Note: the PDK is modified. The flow below ran on IHP SG13G2 with a modified .lib file, in which the cells' delays, pin capacitances and power were randomly rescaled. The results are therefore not those of the original IHP SG13G2. The other PDK files (.lef, .gds, wire RC) are unchanged.

==> config.mk <==
export PLATFORM = ihp-sg13g2
export DESIGN_NAME = throw_force_meter_flat
export DESIGN_NICKNAME = d
export VERILOG_FILES = /design/src/rtl/throw_force_meter_if.sv /design/src/rtl/throw_force_meter.sv /design/src/flat_wrapper.sv
export SDC_FILE = /design/constraint.sdc
export NUM_CORES = 1
export LEC_CHECK = 0
export ABC_AREA = 1
export ABC_CLOCK_PERIOD_IN_PS = 1950
export BUFFER_PORTS_ARGS = -buffer_cell sg13g2_buf_4
export CAP_MARGIN = 30
export CORE_ASPECT_RATIO = 0.75
export CORE_UTILIZATION = 25
export CTS_BUF_LIST = sg13g2_buf_8 sg13g2_buf_16
export CTS_CLUSTER_DIAMETER = 100
export DETAILED_ROUTE_END_ITERATION = 10
export HOLD_SLACK_MARGIN = 0.02
export LIB_FILES = /design/modified/sg13g2_stdcell_typ_1p20V_25C.lib
export PLACE_DENSITY = 0.46
export SYNTH_ARGS = -nofsm -noshare
export SYNTH_HDL_FRONTEND = slang
export SYNTH_SLANG_ARGS = --single-unit
export TNS_END_PERCENT = 30
==> constraint.sdc <==
create_clock -name clk -period 1.95 [get_ports clk]
set_clock_uncertainty 0.05 [all_clocks]
set_input_delay 0.39 -clock clk [delete_from_list [all_inputs] [get_ports clk]]
set_output_delay 0.39 -clock clk [all_outputs]
set_load 0.005 [all_outputs]
==> src/rtl/throw_force_meter_if.sv <==
// Player-side signal bundle of the throw force meter: button/turn inputs,
// force and handshake outputs toward the trajectory controller and HUD.
interface throw_force_meter_if;
   logic       turn_active;
   logic       btn;
   logic [9:0] throw_force;
   logic       enable;
   logic       charging;
   logic       throw_done;

   modport master (
      output turn_active, btn,
      input  throw_force, enable, charging, throw_done
   );

   modport slave (
      input  turn_active, btn,
      output throw_force, enable, charging, throw_done
   );
endinterface

==> src/rtl/throw_force_meter.sv <==
// Charge-and-release throw force meter: sweeps force while the button is held,
// latches it on release for a flight window, then cools down before re-arming.
module throw_force_meter #(
   parameter int unsigned TICK_DIV       = 65000,
   parameter int unsigned FORCE_STEP     = 2,
   parameter int unsigned FORCE_MAX      = 1000,
   parameter int unsigned FLIGHT_TICKS   = 3000,
   parameter int unsigned COOLDOWN_TICKS = 500
) (
   input logic                clk,
   input logic                rst,
   throw_force_meter_if.slave tfm
);

   localparam int unsigned TW   = (TICK_DIV > 1) ? $clog2(TICK_DIV) : 1;
   localparam int unsigned CMAX = (FLIGHT_TICKS > COOLDOWN_TICKS) ? FLIGHT_TICKS : COOLDOWN_TICKS;
   localparam int unsigned CW   = (CMAX > 1) ? $clog2(CMAX) : 1;

   localparam logic [TW-1:0] TICK_LAST   = TW'(TICK_DIV - 1);
   localparam logic [CW-1:0] FLIGHT_LAST = CW'(FLIGHT_TICKS - 1);
   localparam logic [CW-1:0] COOL_LAST   = CW'(COOLDOWN_TICKS - 1);
   localparam logic [10:0]   STEP11      = 11'(FORCE_STEP);
   localparam logic [10:0]   MAX11       = 11'(FORCE_MAX);
   localparam logic [9:0]    MAX10       = 10'(FORCE_MAX);

   typedef enum logic [1:0] {
      S_IDLE,
      S_CHARGE,
      S_FLIGHT,
      S_COOLDOWN
   } state_t;

   logic          btn_m_q, btn_s_q, btn_d_q;
   logic [1:0]    fill_q;
   logic          arm_q;
   logic [TW-1:0] tick_cnt_q;
   logic          tick, rise, fall;

   state_t        state_q, state_d;
   logic [9:0]    force_q, force_d;
   logic          dir_q, dir_d;
   logic [CW-1:0] cnt_q, cnt_d;
   logic          enable_q, enable_d;
   logic          charging_q, charging_d;
   logic          done_q, done_d;
   logic [10:0]   sum11;

   // A button already held at reset release must be seen released once
   // (after the synchronizer has filled) before a press can start a charge.
   always_ff @(posedge clk) begin
      if (rst) begin
         btn_m_q <= 1'b0;
         btn_s_q <= 1'b0;
         btn_d_q <= 1'b0;
         fill_q  <= '0;
         arm_q   <= 1'b0;
      end else begin
         btn_m_q <= tfm.btn;
         btn_s_q <= btn_m_q;
         btn_d_q <= btn_s_q;
         if (fill_q != 2'd2) fill_q <= fill_q + 2'd1;
         if (fill_q == 2'd2 && !btn_s_q) arm_q <= 1'b1;
      end
   end

   assign rise = btn_s_q & ~btn_d_q & arm_q;
   assign fall = ~btn_s_q & btn_d_q;
   assign tick = (tick_cnt_q == TICK_LAST);

   always_ff @(posedge clk) begin
      if (rst) tick_cnt_q <= '0;
      else     tick_cnt_q <= tick ? '0 : tick_cnt_q + 1'b1;
   end

   always_comb begin
      state_d = state_q;
      force_d = force_q;
      dir_d   = dir_q;
      cnt_d   = cnt_q;
      done_d  = 1'b0;
      sum11   = {1'b0, force_q} + STEP11;

      case (state_q)
         S_IDLE: begin
            force_d = '0;
            if (rise && tfm.turn_active) begin
               state_d = S_CHARGE;
               dir_d   = 1'b0;
            end
         end
         S_CHARGE: begin
            if (!tfm.turn_active) begin
               state_d = S_IDLE;
               force_d = '0;
               dir_d   = 1'b0;
            end else if (fall) begin
               state_d = S_FLIGHT;
               cnt_d   = '0;
            end else if (tick) begin
               if (!dir_q) begin
                  if (sum11 >= MAX11) begin
                     force_d = MAX10;
                     dir_d   = 1'b1;
                  end else begin
                     force_d = sum11[9:0];
                  end
               end else if ({1'b0, force_q} <= STEP11) begin
                  force_d = '0;
                  dir_d   = 1'b0;
               end else begin
                  force_d = 10'(sum11 - STEP11 - STEP11);
               end
            end
         end
         S_FLIGHT: begin
            if (tick) begin
               if (cnt_q == FLIGHT_LAST) begin
                  state_d = S_COOLDOWN;
                  cnt_d   = '0;
                  force_d = '0;
                  done_d  = 1'b1;
               end else begin
                  cnt_d = cnt_q + 1'b1;
               end
            end
         end
         S_COOLDOWN: begin
            force_d = '0;
            if (tick) begin
               if (cnt_q == COOL_LAST) begin
                  state_d = S_IDLE;
                  cnt_d   = '0;
               end else begin
                  cnt_d = cnt_q + 1'b1;
               end
            end
         end
         default: begin
            state_d = S_IDLE;
            force_d = '0;
            dir_d   = 1'b0;
            cnt_d   = '0;
         end
      endcase

      enable_d   = (state_d == S_FLIGHT);
      charging_d = (state_d == S_CHARGE);
   end

   always_ff @(posedge clk) begin
      if (rst) begin
         state_q    <= S_IDLE;
         force_q    <= '0;
         dir_q      <= 1'b0;
         cnt_q      <= '0;
         enable_q   <= 1'b0;
         charging_q <= 1'b0;
         done_q     <= 1'b0;
      end else begin
         state_q    <= state_d;
         force_q    <= force_d;
         dir_q      <= dir_d;
         cnt_q      <= cnt_d;
         enable_q   <= enable_d;
         charging_q <= charging_d;
         done_q     <= done_d;
      end
   end

   assign tfm.throw_force = force_q;
   assign tfm.enable      = enable_q;
   assign tfm.charging    = charging_q;
   assign tfm.throw_done  = done_q;

endmodule

==> src/flat_wrapper.sv <==
// flat-port wrapper written by rule: the top's interface ports become plain ports
module throw_force_meter_flat 
#(
   parameter int unsigned TICK_DIV       = 65000,
   parameter int unsigned FORCE_STEP     = 2,
   parameter int unsigned FORCE_MAX      = 1000,
   parameter int unsigned FLIGHT_TICKS   = 3000,
   parameter int unsigned COOLDOWN_TICKS = 500
)
  (clk, rst, tfm_turn_active, tfm_btn, tfm_throw_force, tfm_enable, tfm_charging, tfm_throw_done);
  throw_force_meter_if tfm_i ();
  input logic clk;
  input logic rst;
  input wire logic [$bits(tfm_i.turn_active)-1:0] tfm_turn_active;
  input wire logic [$bits(tfm_i.btn)-1:0] tfm_btn;
  output wire logic [$bits(tfm_i.throw_force)-1:0] tfm_throw_force;
  output wire logic [$bits(tfm_i.enable)-1:0] tfm_enable;
  output wire logic [$bits(tfm_i.charging)-1:0] tfm_charging;
  output wire logic [$bits(tfm_i.throw_done)-1:0] tfm_throw_done;
  assign tfm_i.turn_active = tfm_turn_active;
  assign tfm_i.btn = tfm_btn;
  assign tfm_throw_force = tfm_i.throw_force;
  assign tfm_enable = tfm_i.enable;
  assign tfm_charging = tfm_i.charging;
  assign tfm_throw_done = tfm_i.throw_done;
  throw_force_meter #(.TICK_DIV(TICK_DIV), .FORCE_STEP(FORCE_STEP), .FORCE_MAX(FORCE_MAX), .FLIGHT_TICKS(FLIGHT_TICKS), .COOLDOWN_TICKS(COOLDOWN_TICKS)) u_core (.clk(clk), .rst(rst), .tfm(tfm_i));
endmodule
==> ihp-sg13g2_excerpts/config.mk <==
# From ihp-sg13g2/config.mk (excerpt)
# The design's config.mk overrides what is set with ?=.
export DONT_USE_CELLS += \
sg13g2_lgcp_1 \
sg13g2_sighold \
sg13g2_slgcp_1 \
sg13g2_dfrbp_2
export MIN_ROUTING_LAYER    ?= Metal2
export MAX_ROUTING_LAYER    ?= Metal5
==> ihp-sg13g2_excerpts/tech.lef <==
# From ihp-sg13g2/lef/sg13g2_tech.lef (excerpt)
LAYER Metal1
  TYPE ROUTING ;
  DIRECTION HORIZONTAL ;
  PITCH 0.42 ;
  WIDTH 0.16 ;
END Metal1
LAYER Metal2
  TYPE ROUTING ;
  DIRECTION VERTICAL ;
  PITCH 0.48 ;
  WIDTH 0.20 ;
END Metal2
LAYER Metal3
  TYPE ROUTING ;
  DIRECTION HORIZONTAL ;
  PITCH 0.42 ;
  WIDTH 0.20 ;
END Metal3
LAYER Metal4
  TYPE ROUTING ;
  DIRECTION VERTICAL ;
  PITCH 0.48 ;
  WIDTH 0.20 ;
END Metal4
LAYER Metal5
  TYPE ROUTING ;
  DIRECTION HORIZONTAL ;
  PITCH 0.42 ;
  WIDTH 0.20 ;
END Metal5
# From ihp-sg13g2/lef/sg13g2_stdcell.lef (excerpt)
SITE CoreSite
  CLASS CORE ;
  SIZE 0.48 BY 3.78 ;
END CoreSite
==> ihp-sg13g2_excerpts/setRC.tcl <==
# From ihp-sg13g2/setRC.tcl (excerpt)
# Resistance in kohm and capacitance in pF, per um of wire. Final timing uses extracted values instead.
set_layer_rc -layer Metal2 -resistance 2.53519E-03 -capacitance 1.69121E-04
set_layer_rc -layer Metal3 -resistance 1.54329E-03 -capacitance 1.82832E-04
set_layer_rc -layer Metal4 -resistance 6.31424E-04 -capacitance 1.66454E-04
set_layer_rc -layer Metal5 -resistance 6.84051E-04 -capacitance 8.57431E-05
set_wire_rc -signal -resistance 2.07259E-03 -capacitance 1.73072E-04
set_wire_rc -clock -resistance 2.48603E-03 -capacitance 1.44812E-04
==> ihp-sg13g2_excerpts/modified/cells.lib <==
/* modified .lib (not the original values) */
/* Excerpt of the modified library that the flow read. Cells: for some kinds of gate, the type with
   the most instances after synthesis. It also covers part of the worst setup path after synthesis.
   Delay tables are given for some arcs of that path, cut to the rows and columns near its slews and
   loads. Where several tables fit an arc's edges, the slowest sets its delay; tables that set no
   delay on this path are left out. Further tables are examples, with their first few index points
   only. Everything else is left out. */
/* /design/modified/sg13g2_stdcell_typ_1p20V_25C.lib (modified) */
library (sg13g2_stdcell_typ_1p20V_25C) {
  delay_model : table_lookup;
  capacitive_load_unit (1,pf);
  leakage_power_unit : "1pW";
  time_unit : "1ns";
  voltage_unit : "1V";
  nom_voltage : 1.2;
  power_lut_template (POWER_7x7ds1) {
    variable_1 : input_transition_time;
    variable_2 : total_output_net_capacitance;
  }
  lu_table_template (TIMING_DELAY_7x7ds1) {
    variable_1 : input_net_transition;
    variable_2 : total_output_net_capacitance;
  }
  power_lut_template (passive_POWER_7x1ds1) {
    variable_1 : input_transition_time;
  }
  cell (sg13g2_a21oi_1) {
    area : 9.072;
    cell_leakage_power : 132.793;
    pin (Y) {
      direction : "output";
      function : "!((A1*A2)+B1)";
      timing () {
        related_pin : "A1";
        timing_sense : negative_unate;
        timing_type : combinational;
        cell_rise (TIMING_DELAY_7x7ds1) {
          index_1 ("0.0186, 0.0966, 0.174");
          index_2 ("0.001, 0.0234, 0.039");
          values ( \
            "0.0450338, 0.171555, 0.257987", \
            "0.0697419, 0.202716, 0.289554", \
            "0.0832671, 0.228914, 0.316858" \
          );
        }
      }
    }
    pin (A1) {
      direction : "input";
      capacitance : 0.00289336;
    }
    pin (A2) {
      direction : "input";
      capacitance : 0.00292751;
    }
    pin (B1) {
      direction : "input";
      capacitance : 0.00276316;
    }
  }
  cell (sg13g2_buf_1) {
    area : 7.2576;
    cell_leakage_power : 82.7377;
    pin (X) {
      direction : "output";
      function : "A";
      timing () {
        related_pin : "A";
        timing_sense : positive_unate;
        timing_type : combinational;
        cell_rise (TIMING_DELAY_7x7ds1) {
          index_1 ("0.0186, 0.0966, 0.174");
          index_2 ("0.001, 0.0234");
          values ( \
            "0.0332996, 0.0772611", \
            "0.0555928, 0.0999828", \
            "0.069538, 0.114422" \
          );
        }
      }
    }
    pin (A) {
      direction : "input";
      capacitance : 0.00255763;
    }
  }
  cell (sg13g2_dfrbpq_1) {
    area : 48.9888;
    cell_leakage_power : 490.095;
    pin (Q) {
      direction : "output";
      function : "IQ";
      timing () {
        related_pin : "CLK";
        timing_sense : non_unate;
        timing_type : rising_edge;
        cell_rise (TIMING_DELAY_7x7ds1) {
          index_1 ("0.0186, 0.0966, 0.174");
          index_2 ("0.001, 0.0234, 0.039");
          values ( \
            "0.167254, 0.237065, 0.283413", \
            "0.207455, 0.277881, 0.324353", \
            "0.234921, 0.305218, 0.351678" \
          );
        }
      }
    }
    pin (CLK) {
      direction : "input";
      capacitance : 0.00312974;
      internal_power () {
        rise_power (passive_POWER_7x1ds1) {
          index_1 ("0.0186, 0.0966, 0.174");
          values ( \
            "0.0112677, 0.0108737, 0.0109006" \
          );
        }
      }
    }
    pin (D) {
      direction : "input";
      capacitance : 0.00160417;
    }
    pin (RESET_B) {
      direction : "input";
      capacitance : 0.00574793;
    }
    ff (IQ,IQN) {
      clear : "RESET_B'";
      clocked_on : "CLK";
      next_state : "D";
    }
  }
  cell (sg13g2_inv_1) {
    area : 5.4432;
    cell_leakage_power : 68.6735;
    pin (Y) {
      direction : "output";
      function : "!(A)";
    }
    pin (A) {
      direction : "input";
      capacitance : 0.00260938;
    }
  }
  cell (sg13g2_inv_2) {
    area : 7.2576;
    pin (Y) {
      direction : "output";
      function : "!(A)";
      timing () {
        related_pin : "A";
        timing_sense : negative_unate;
        timing_type : combinational;
        cell_rise (TIMING_DELAY_7x7ds1) {
          index_1 ("0.0186, 0.0966, 0.174");
          index_2 ("0.001, 0.0468");
          values ( \
            "0.017703, 0.0834591", \
            "0.0333269, 0.125449", \
            "0.0409132, 0.158504" \
          );
        }
      }
    }
    pin (A) {
      direction : "input";
      capacitance : 0.00516414;
    }
  }
  cell (sg13g2_nand2_1) {
    area : 7.2576;
    cell_leakage_power : 71.4961;
    pin (Y) {
      direction : "output";
      function : "!(A*B)";
      timing () {
        related_pin : "B";
        timing_sense : negative_unate;
        timing_type : combinational;
        cell_fall (TIMING_DELAY_7x7ds1) {
          index_1 ("0.0186, 0.0966, 0.174");
          index_2 ("0.001, 0.0234");
          values ( \
            "0.0238414, 0.087159", \
            "0.0405922, 0.112241", \
            "0.0503004, 0.133524" \
          );
        }
      }
      internal_power () {
        related_pin : "B";
        rise_power (POWER_7x7ds1) {
          index_1 ("0.0186, 0.0966, 0.174");
          index_2 ("0.001, 0.0234, 0.039");
          values ( \
            "0.00255114, 0.0027441, 0.00271182", \
            "0.00235163, 0.00256606, 0.00257286", \
            "0.00250378, 0.00248541, 0.00253394" \
          );
        }
      }
    }
    pin (A) {
      direction : "input";
      capacitance : 0.00279935;
    }
    pin (B) {
      direction : "input";
      capacitance : 0.00288878;
    }
  }
  cell (sg13g2_nor2_1) {
    area : 7.2576;
    cell_leakage_power : 82.0943;
    pin (Y) {
      direction : "output";
      function : "!(A+B)";
      timing () {
        related_pin : "A";
        timing_sense : negative_unate;
        timing_type : combinational;
        cell_rise (TIMING_DELAY_7x7ds1) {
          index_1 ("0.0186, 0.0966");
          index_2 ("0.001, 0.0234");
          values ( \
            "0.0276856, 0.114125", \
            "0.043303, 0.134666" \
          );
        }
      }
      internal_power () {
        related_pin : "B";
        rise_power (POWER_7x7ds1) {
          index_1 ("0.0186, 0.0966");
          index_2 ("0.001, 0.0234");
          values ( \
            "0.00272673, 0.00323673", \
            "0.0026249, 0.00292754" \
          );
        }
      }
    }
    pin (A) {
      direction : "input";
      capacitance : 0.00282783;
    }
    pin (B) {
      direction : "input";
      capacitance : 0.00271473;
    }
  }
  cell (sg13g2_nor2_2) {
    area : 10.8864;
    pin (Y) {
      direction : "output";
      function : "!(A+B)";
      timing () {
        related_pin : "B";
        timing_sense : negative_unate;
        timing_type : combinational;
        cell_rise (TIMING_DELAY_7x7ds1) {
          index_1 ("0.0186, 0.0966, 0.174");
          index_2 ("0.001, 0.0234, 0.039");
          values ( \
            "0.0205002, 0.0655494, 0.0956835", \
            "0.034046, 0.0879397, 0.118751", \
            "0.0410164, 0.106665, 0.140201" \
          );
        }
      }
    }
    pin (A) {
      direction : "input";
      capacitance : 0.00539709;
    }
    pin (B) {
      direction : "input";
      capacitance : 0.00521202;
    }
  }
  cell (sg13g2_nor2b_1) {
    area : 9.072;
    pin (Y) {
      direction : "output";
      function : "!(A+!B_N)";
      timing () {
        related_pin : "A";
        timing_sense : negative_unate;
        timing_type : combinational;
        cell_rise (TIMING_DELAY_7x7ds1) {
          index_1 ("0.0186, 0.0966, 0.174");
          index_2 ("0.001, 0.0234, 0.039");
          values ( \
            "0.0233125, 0.110938, 0.170449", \
            "0.0384477, 0.134218, 0.193804", \
            "0.0466068, 0.156289, 0.216816" \
          );
        }
        cell_fall (TIMING_DELAY_7x7ds1) {
          index_1 ("0.0186, 0.0966");
          index_2 ("0.001, 0.0234");
          values ( \
            "0.0144308, 0.0486502", \
            "0.0284323, 0.0790601" \
          );
        }
      }
    }
    pin (A) {
      direction : "input";
      capacitance : 0.00271884;
    }
    pin (B_N) {
      direction : "input";
      capacitance : 0.00210731;
    }
  }
  cell (sg13g2_o21ai_1) {
    area : 9.072;
    cell_leakage_power : 139.304;
    pin (Y) {
      direction : "output";
      function : "!((A1+A2)*B1)";
      timing () {
        related_pin : "B1";
        timing_sense : negative_unate;
        timing_type : combinational;
        when : "(!A1 * A2)";
        cell_rise (TIMING_DELAY_7x7ds1) {
          index_1 ("0.0186, 0.0966, 0.174");
          index_2 ("0.001, 0.0234");
          values ( \
            "0.0228038, 0.0903608", \
            "0.043493, 0.128113", \
            "0.0543857, 0.159602" \
          );
        }
      }
    }
    pin (A1) {
      direction : "input";
      capacitance : 0.00337155;
    }
    pin (A2) {
      direction : "input";
      capacitance : 0.0033406;
    }
    pin (B1) {
      direction : "input";
      capacitance : 0.00320963;
    }
  }
  cell (sg13g2_tiehi) {
    area : 7.2576;
    cell_leakage_power : 70.8406;
    pin (L_HI) {
      direction : "output";
      function : "1";
    }
  }
  cell (sg13g2_xnor2_1) {
    area : 14.5152;
    cell_leakage_power : 140.232;
    pin (Y) {
      direction : "output";
      function : "!(A^B)";
      timing () {
        related_pin : "A";
        timing_sense : non_unate;
        timing_type : combinational;
        cell_rise (TIMING_DELAY_7x7ds1) {
          index_1 ("0.0186, 0.0966");
          index_2 ("0.001, 0.0234");
          values ( \
            "0.0625555, 0.214377", \
            "0.0942285, 0.25137" \
          );
        }
      }
    }
    pin (A) {
      direction : "input";
      capacitance : 0.00562179;
    }
    pin (B) {
      direction : "input";
      capacitance : 0.00508831;
    }
  }
}
# results with the modified .lib
Word-level counts from Yosys, hierarchy flattened
Index checks and enable logic that the tools add are counted.
Widths: inputs -> output; s select.
- register bits: 50
- bits of input ports: 4
- equality and inequality tests: 18
- bitwise logic cells: 7
- add/sub/neg operators: 6
- reduce and logical (&&, ||, !) cells: 12
- magnitude comparators: 2
- multiplexer cells: 33
- operators with widths (kind ; count):
    $mux 10 ; 8
    $mux 12 ; 6
    $pmux 12 s3 ; 1
    $pmux 10 s3 ; 1
    $sub 10x2->10 const B ; 2
    $add 16x1->16 const B ; 1
    $eq 16x16->1 const B ; 1
    $mux 2 ; 7
    $add 12x1->12 const B ; 1
    $eq 12x12->1 const B ; 1
    $eq 12x9->1 const B ; 1
    $add 10x2->11 const B ; 1
    $ge 11x10->1 const B ; 1
    $le 10x2->1 const B ; 1
    $ne 2x1->1 const B ; 5
    $eq 2x2->1 const B ; 4
    $mux 1 ; 8
    $pmux 2 s4 ; 1
    $reduce_and 4->1 ; 2
    $reduce_and 5->1 ; 1
    $eq 2x1->1 const B ; 2
    $ne 2x2->1 const B ; 2
    $not 1->1 ; 4
    $reduce_or 2->1 ; 2
    11 further kinds ; 14

Depth between registers and ports, before layout
- word-level depth: 9
- mapped depth: 14

Worst setup path before layout
Ideal clock, no wire load.
- path kind: input port to flip-flop
- start point: input port tfm_turn_active
- end point: register u_core.force_q[2], in the netlist u_core.tfm.throw_force[2]
- library setup time: 124 ps
- stages on the path: 10
- required time: 1776 ps
- path slack: 977 ps
- arrival time: 799 ps
- buffers on the path: 0
- cell sequence: nand2_1 > inv_2 > nand2b_1 > nor2_2 > inv_1 > o21ai_1 > nand2_1 > nor2_1 > nor2b_1 > nor2b_1
- longest elaborated chain between the ends: 2
- RTL lines (item ; RTL line ; text):
    start, declared ; flat_wrapper.sv:14 ; input wire logic [$bits(tfm_i.turn_active)-1:0] tfm_turn_active;
    $ne 3x2->1 (no line) (tied with other cells) ; - ;
    $reduce_and 4->1 (no line) / $pmux 10 s3 (equally long branches) ; - ;
    end signal, assigned ; throw_force_meter.sv:161 ; force_q <= force_d;
    end, declared ; throw_force_meter.sv:40 ; logic [9:0] force_q, force_d;
Several ways; a longest one is shown, not always the timed one.
A chain may end at the register's enable or synchronous reset.

Worst setup path after layout
- start point: register u_core.force_q[2], in the netlist u_core.tfm.throw_force[2]
- end point: register u_core.force_q[5], in the netlist u_core.tfm.throw_force[5]
- longest elaborated chain between the ends: 9
- RTL lines (item ; RTL line ; text):
    $add 10x2->11 ; throw_force_meter.sv:81 ; sum11 = {1'b0, force_q} + STEP11;
    $sub 10x2->10 (2 in a row) ; throw_force_meter.sv:111 ; force_d = 10'(sum11 - STEP11 - STEP11);
    $mux 10 ; throw_force_meter.sv:107 ; end else if ({1'b0, force_q} <= STEP11) begin
    $mux 10 (*) ; throw_force_meter.sv:100 ; if (!dir_q) begin
    $mux 10 (*) ; throw_force_meter.sv:99 ; end else if (tick) begin
    $mux 10 (*) ; throw_force_meter.sv:96 ; end else if (fall) begin
    $mux 10 (*) ; throw_force_meter.sv:92 ; if (!tfm.turn_active) begin
    $pmux 10 s3 (*) ; throw_force_meter.sv:83 ; case (state_q)
Mark *: on every way between the ends. The rest lies on a longest branch, timed or not. The select of a mux whose other input is x is not followed.

The excerpt's cells in the synthesized netlist
- instances and area (cell ; count ; area (um2)):
    nor2_1 ; 88 ; 638.7
    nand2_1 ; 66 ; 479.0
    dfrbpq_1 ; 49 ; 2400.5
    inv_1 ; 45 ; 244.9
    nor2b_1 ; 27 ; 244.9
    o21ai_1 ; 16 ; 145.2
    nor2_2 ; 8 ; 87.1
    a21oi_1 ; 7 ; 63.5
    buf_1 ; 4 ; 29.0
    xnor2_1 ; 3 ; 43.5
    inv_2 ; 2 ; 14.5
    tiehi ; 1 ; 7.3
    other types (14) ; 91 ; 945.3
    all cells ; 407 ; 5343.4

Slew, load and delay along the worst setup path after synthesis
Ideal clock, no wire load.
- path kind: input port to flip-flop
- arrival at the input port: 0.3900 ns
- arc by arc (cell ; timing arc ; edge in and out ; input transition (ns) ; fanout ; output load (pF) ; cell delay (ns)):
    nand2_1 ; B->Y ; rise->fall ; 0.0000 ; 4 ; 0.0138 ; 0.0550
    inv_2 ; A->Y ; fall->rise ; 0.0624 ; 4 ; 0.0147 ; 0.0506
    nand2b_1 ; B->Y ; rise->fall ; 0.0440 ; 3 ; 0.0105 ; 0.0593
    nor2_2 ; B->Y ; fall->rise ; 0.0512 ; 4 ; 0.0112 ; 0.0485
    inv_1 ; A->Y ; rise->fall ; 0.0454 ; 3 ; 0.0087 ; 0.0472
    o21ai_1 ; B1->Y ; fall->rise ; 0.0371 ; 1 ; 0.0028 ; 0.0336
    nand2_1 ; A->Y ; rise->fall ; 0.0609 ; 1 ; 0.0028 ; 0.0348
    nor2_1 ; A->Y ; fall->rise ; 0.0276 ; 1 ; 0.0028 ; 0.0364
    nor2b_1 ; A->Y ; rise->fall ; 0.0281 ; 1 ; 0.0026 ; 0.0188
    nor2b_1 ; A->Y ; fall->rise ; 0.0151 ; 1 ; 0.0016 ; 0.0249
- arrival time: 0.7990 ns
- required time: 1.7756 ns
- path slack: 0.9766 ns

# results with the modified .lib
==> summary.txt <==
Outcome
  – Status: complete, no violations

Timing
  – Pins Over Slew Limit: 0
  – Tmin final: 1.15 ns
  – Max_slew headroom: 92.4%
  – Fin Setup TNS: 0 ns
  – Max-fanout violation count: 0
  – Final hold vios: 0
  – Finish-stage setup viols: 0
  – Final setup margin: 0.803 ns
  – Worst-Margin Slew: 0.191 ns
  – Fmax: 0.872 GHz
  – Final Cycle Share: 58.8%
  – RSZ-0062 raised after global routing: false

Die
  – Die Y: 162 um
  – Die area: 32,900 um^2
  – Rows: 33
  – Initial Util: 25.4%
  – Core footprint: 21,000 um^2
  – Tap Cells: 0
  – IO Pins: 17
  – Die width: 204 um

Finish
  – Diode count: 0
  – Area Overhead vs Synth: 15.7%
  – Non-Filler Instances: 490
  – Nets: 489
  – Most common library cell in the layout ignoring fill and taps: nor2_1
  – Most frequent cells in the layout: nor2_1, nand2_1, inv_1
  – Fin area: 6180 um^2
  – Proportion of layout cells with a drive suffix above 1: 11.4%

Synth
  – Mapped Area: 5340 um^2
  – Total number of yosys warnings: 1
  – Unique cell type count in the Yosys netlist: 26
  – Synthesized flop and latch total: 49
  – Post-synth top area cell: dfrbpq_1
  – Synth top area share: 44.9%
  – Seq/Total Area, Yosys: 44.9%
  – Synth Area per Inst: 13.1 um^2
  – Mapped Cells: 407
  – Synth area leaders: dfrbpq_1, nor2_1, nand2_1

Clock tree
  – Worst skew pair latency: 0.12 ns
  – Total number of H-tree levels: 3
  – CTS Hold Buffers Added: 0
  – Post-CTS Resized: 0
  – CTS max path bufs: 2
  – CTS tree: built
  – Clk slew on worst S/H paths: 0.02 ns
  – Clk root buf: buf_8
  – Num Clock Sinks: 49
  – Post-CTS setup buffer count: 0
  – CTS Buf Count: 9

Placed design
  – Placed cells: 474
  – Placed Area: 5930 um^2
  – PortBufs: 15
  – Pre-CTS setup slack: 0.792 ns
  – GPL Wtd Cong: 0.444
  – Dpl hpwl: 7490 um

Critical path
  – Critical path endpoint category: flop
  – Worst Setup Path Type: flop to flop
  – Critical-path top delay cell: dfrbpq_1
  – Worst R2R Start: u_core.tfm.throw_force[2]
  – Critical Path AT: 1.08 ns
  – Critical path startpoint category: flop
  – Largest stage delay on the critical path: 0.24 ns
  – Crit Path Max Fanout: 5
  – Worst Setup SP: u_core.tfm.throw_force[2]
  – Worst Path Required: 1.89 ns
  – Cells along the critical path: nand3_1 > nor3_2 > nand3_1 > nor3_2 > nor2_1 > nor3_1 > nor3_1 > nor2_1

GRT
  – Global-route wire length before repair: 15,500 um
  – Total track usage: 4.04%
  – Vias in the first global route: 2,684
  – Global route overflow: 0
  – Antenna violations before repair: 0
  – Largest net degree at the start of global routing: 9

Drt
  – Drt first pass iters: 4
  – Final ANT Viol Nets: 0
  – Routed wire length: 9230 um
  – DR vias/cell: 5.28
  – 1st-iter DRT viols: 147
  – Via Count: 2,589
  – WL per Instance: 18.8 um
  – DR DRC count: 0

Power and ir drop
  – Leakage power: 1130 nW
  – Worst VDD drop: 3090 uV
  – Power Density: 363 nW/um^2

Worst hold path
  – HP Start: u_core.btn_m_q
  – Worst hold path type: flop to flop

Job
  – Number of max-cap violations: 0
per-layer routing:
metal   routed length, um  global-route usage (%)
Metal2               4510                    8.91
Metal3               4580                    7.38
Metal4                144                       0
Metal5                  0                       0
cell families after synthesis:
logic type      synth area share [%]
simple gates                    43.8
xor+xnor                       0.815
compound gates                  4.11
flops                           44.9
other cells                    0.272
buf+inv                         6.08
area by class of cell:
type                            instances  area [um^2]
Clock buffer                            9          212
Clock inverter                          7         38.1
Fill cell                            1454        14800
Inverter                               49          281
Multi-Input combinational cell        302         2600
Sequential cell                        49         2400
Tie cell                               50          363
Timing Repair Buffer                   24          283
state kept, by name, indices dropped and copies added (netlist names):
register / count
u_core.btn_d_q: 1
u_core.state_q: 2
u_core.fill_q: 2
u_core.tick_cnt_q: 16
u_core.tfm.throw_force: 9
u_core.tfm.charging: 1
u_core.tfm.throw_done: 1
u_core.dir_q: 1
u_core.tfm.enable: 1
u_core.btn_m_q: 1
u_core.cnt_q: 12
u_core.arm_q: 1
u_core.btn_s_q: 1
through the flow:
step	utilization, %	hold WS (ns)	power, W
floorplan	-	0.187	0.00146
global placement	28.2	0.194	0.00148
detailed placement	28.2	0.196	0.00148
CTS	29.4	0.201	0.00227
global route	29.4	0.211	0.00232
finish	29.4	0.196	0.00224
worst max-delay path, delay by kind of cell (launching register included):
| kind | cells | cell delay [ns] |
|---|---|---|
| and+or+nand+nor | 8 | 0.72 |
| DFF | 1 | 0.24 |
synth_stat cells:
cell type	number
nor4_1	5
inv_2	2
dfrbpq_1	49
o21ai_1	16
xnor2_1	3
buf_1	4
nor2b_1	27
nor4_2	1
buf_4	1
tiehi	1
a21oi_1	7
nand4_1	7
nor2_2	8
nand2b_1	5
nor2b_2	3
nand2_2	10
nand3_1	9
nor3_1	39
tielo	1
nand2_1	66
inv_4	2
nor3_2	6
inv_1	45
nor2_1	88
nand3b_1	1
a22oi_1	1
worst paths after layout:
kind / slack (ns) / endpoint / depth (start not counted)
min reg2reg: 0.20 / u_core.btn_s_q / 1
max reg2reg: 0.80 / u_core.tfm.throw_force[5] / 8
min: 0.20 / u_core.btn_s_q / 1
max: 0.80 / u_core.tfm.throw_force[5] / 8
where the power goes:
group / internal [W] / switching [W] / total, W
logic: 0.0000203 / 0.0000326 / 0.0000529
registers: 0.00141 / 0.00000600 / 0.00141
clock network: 0.000485 / 0.000289 / 0.000775
total: 0.00191 / 0.000327 / 0.00224
(Power assumes the default switching activity.)
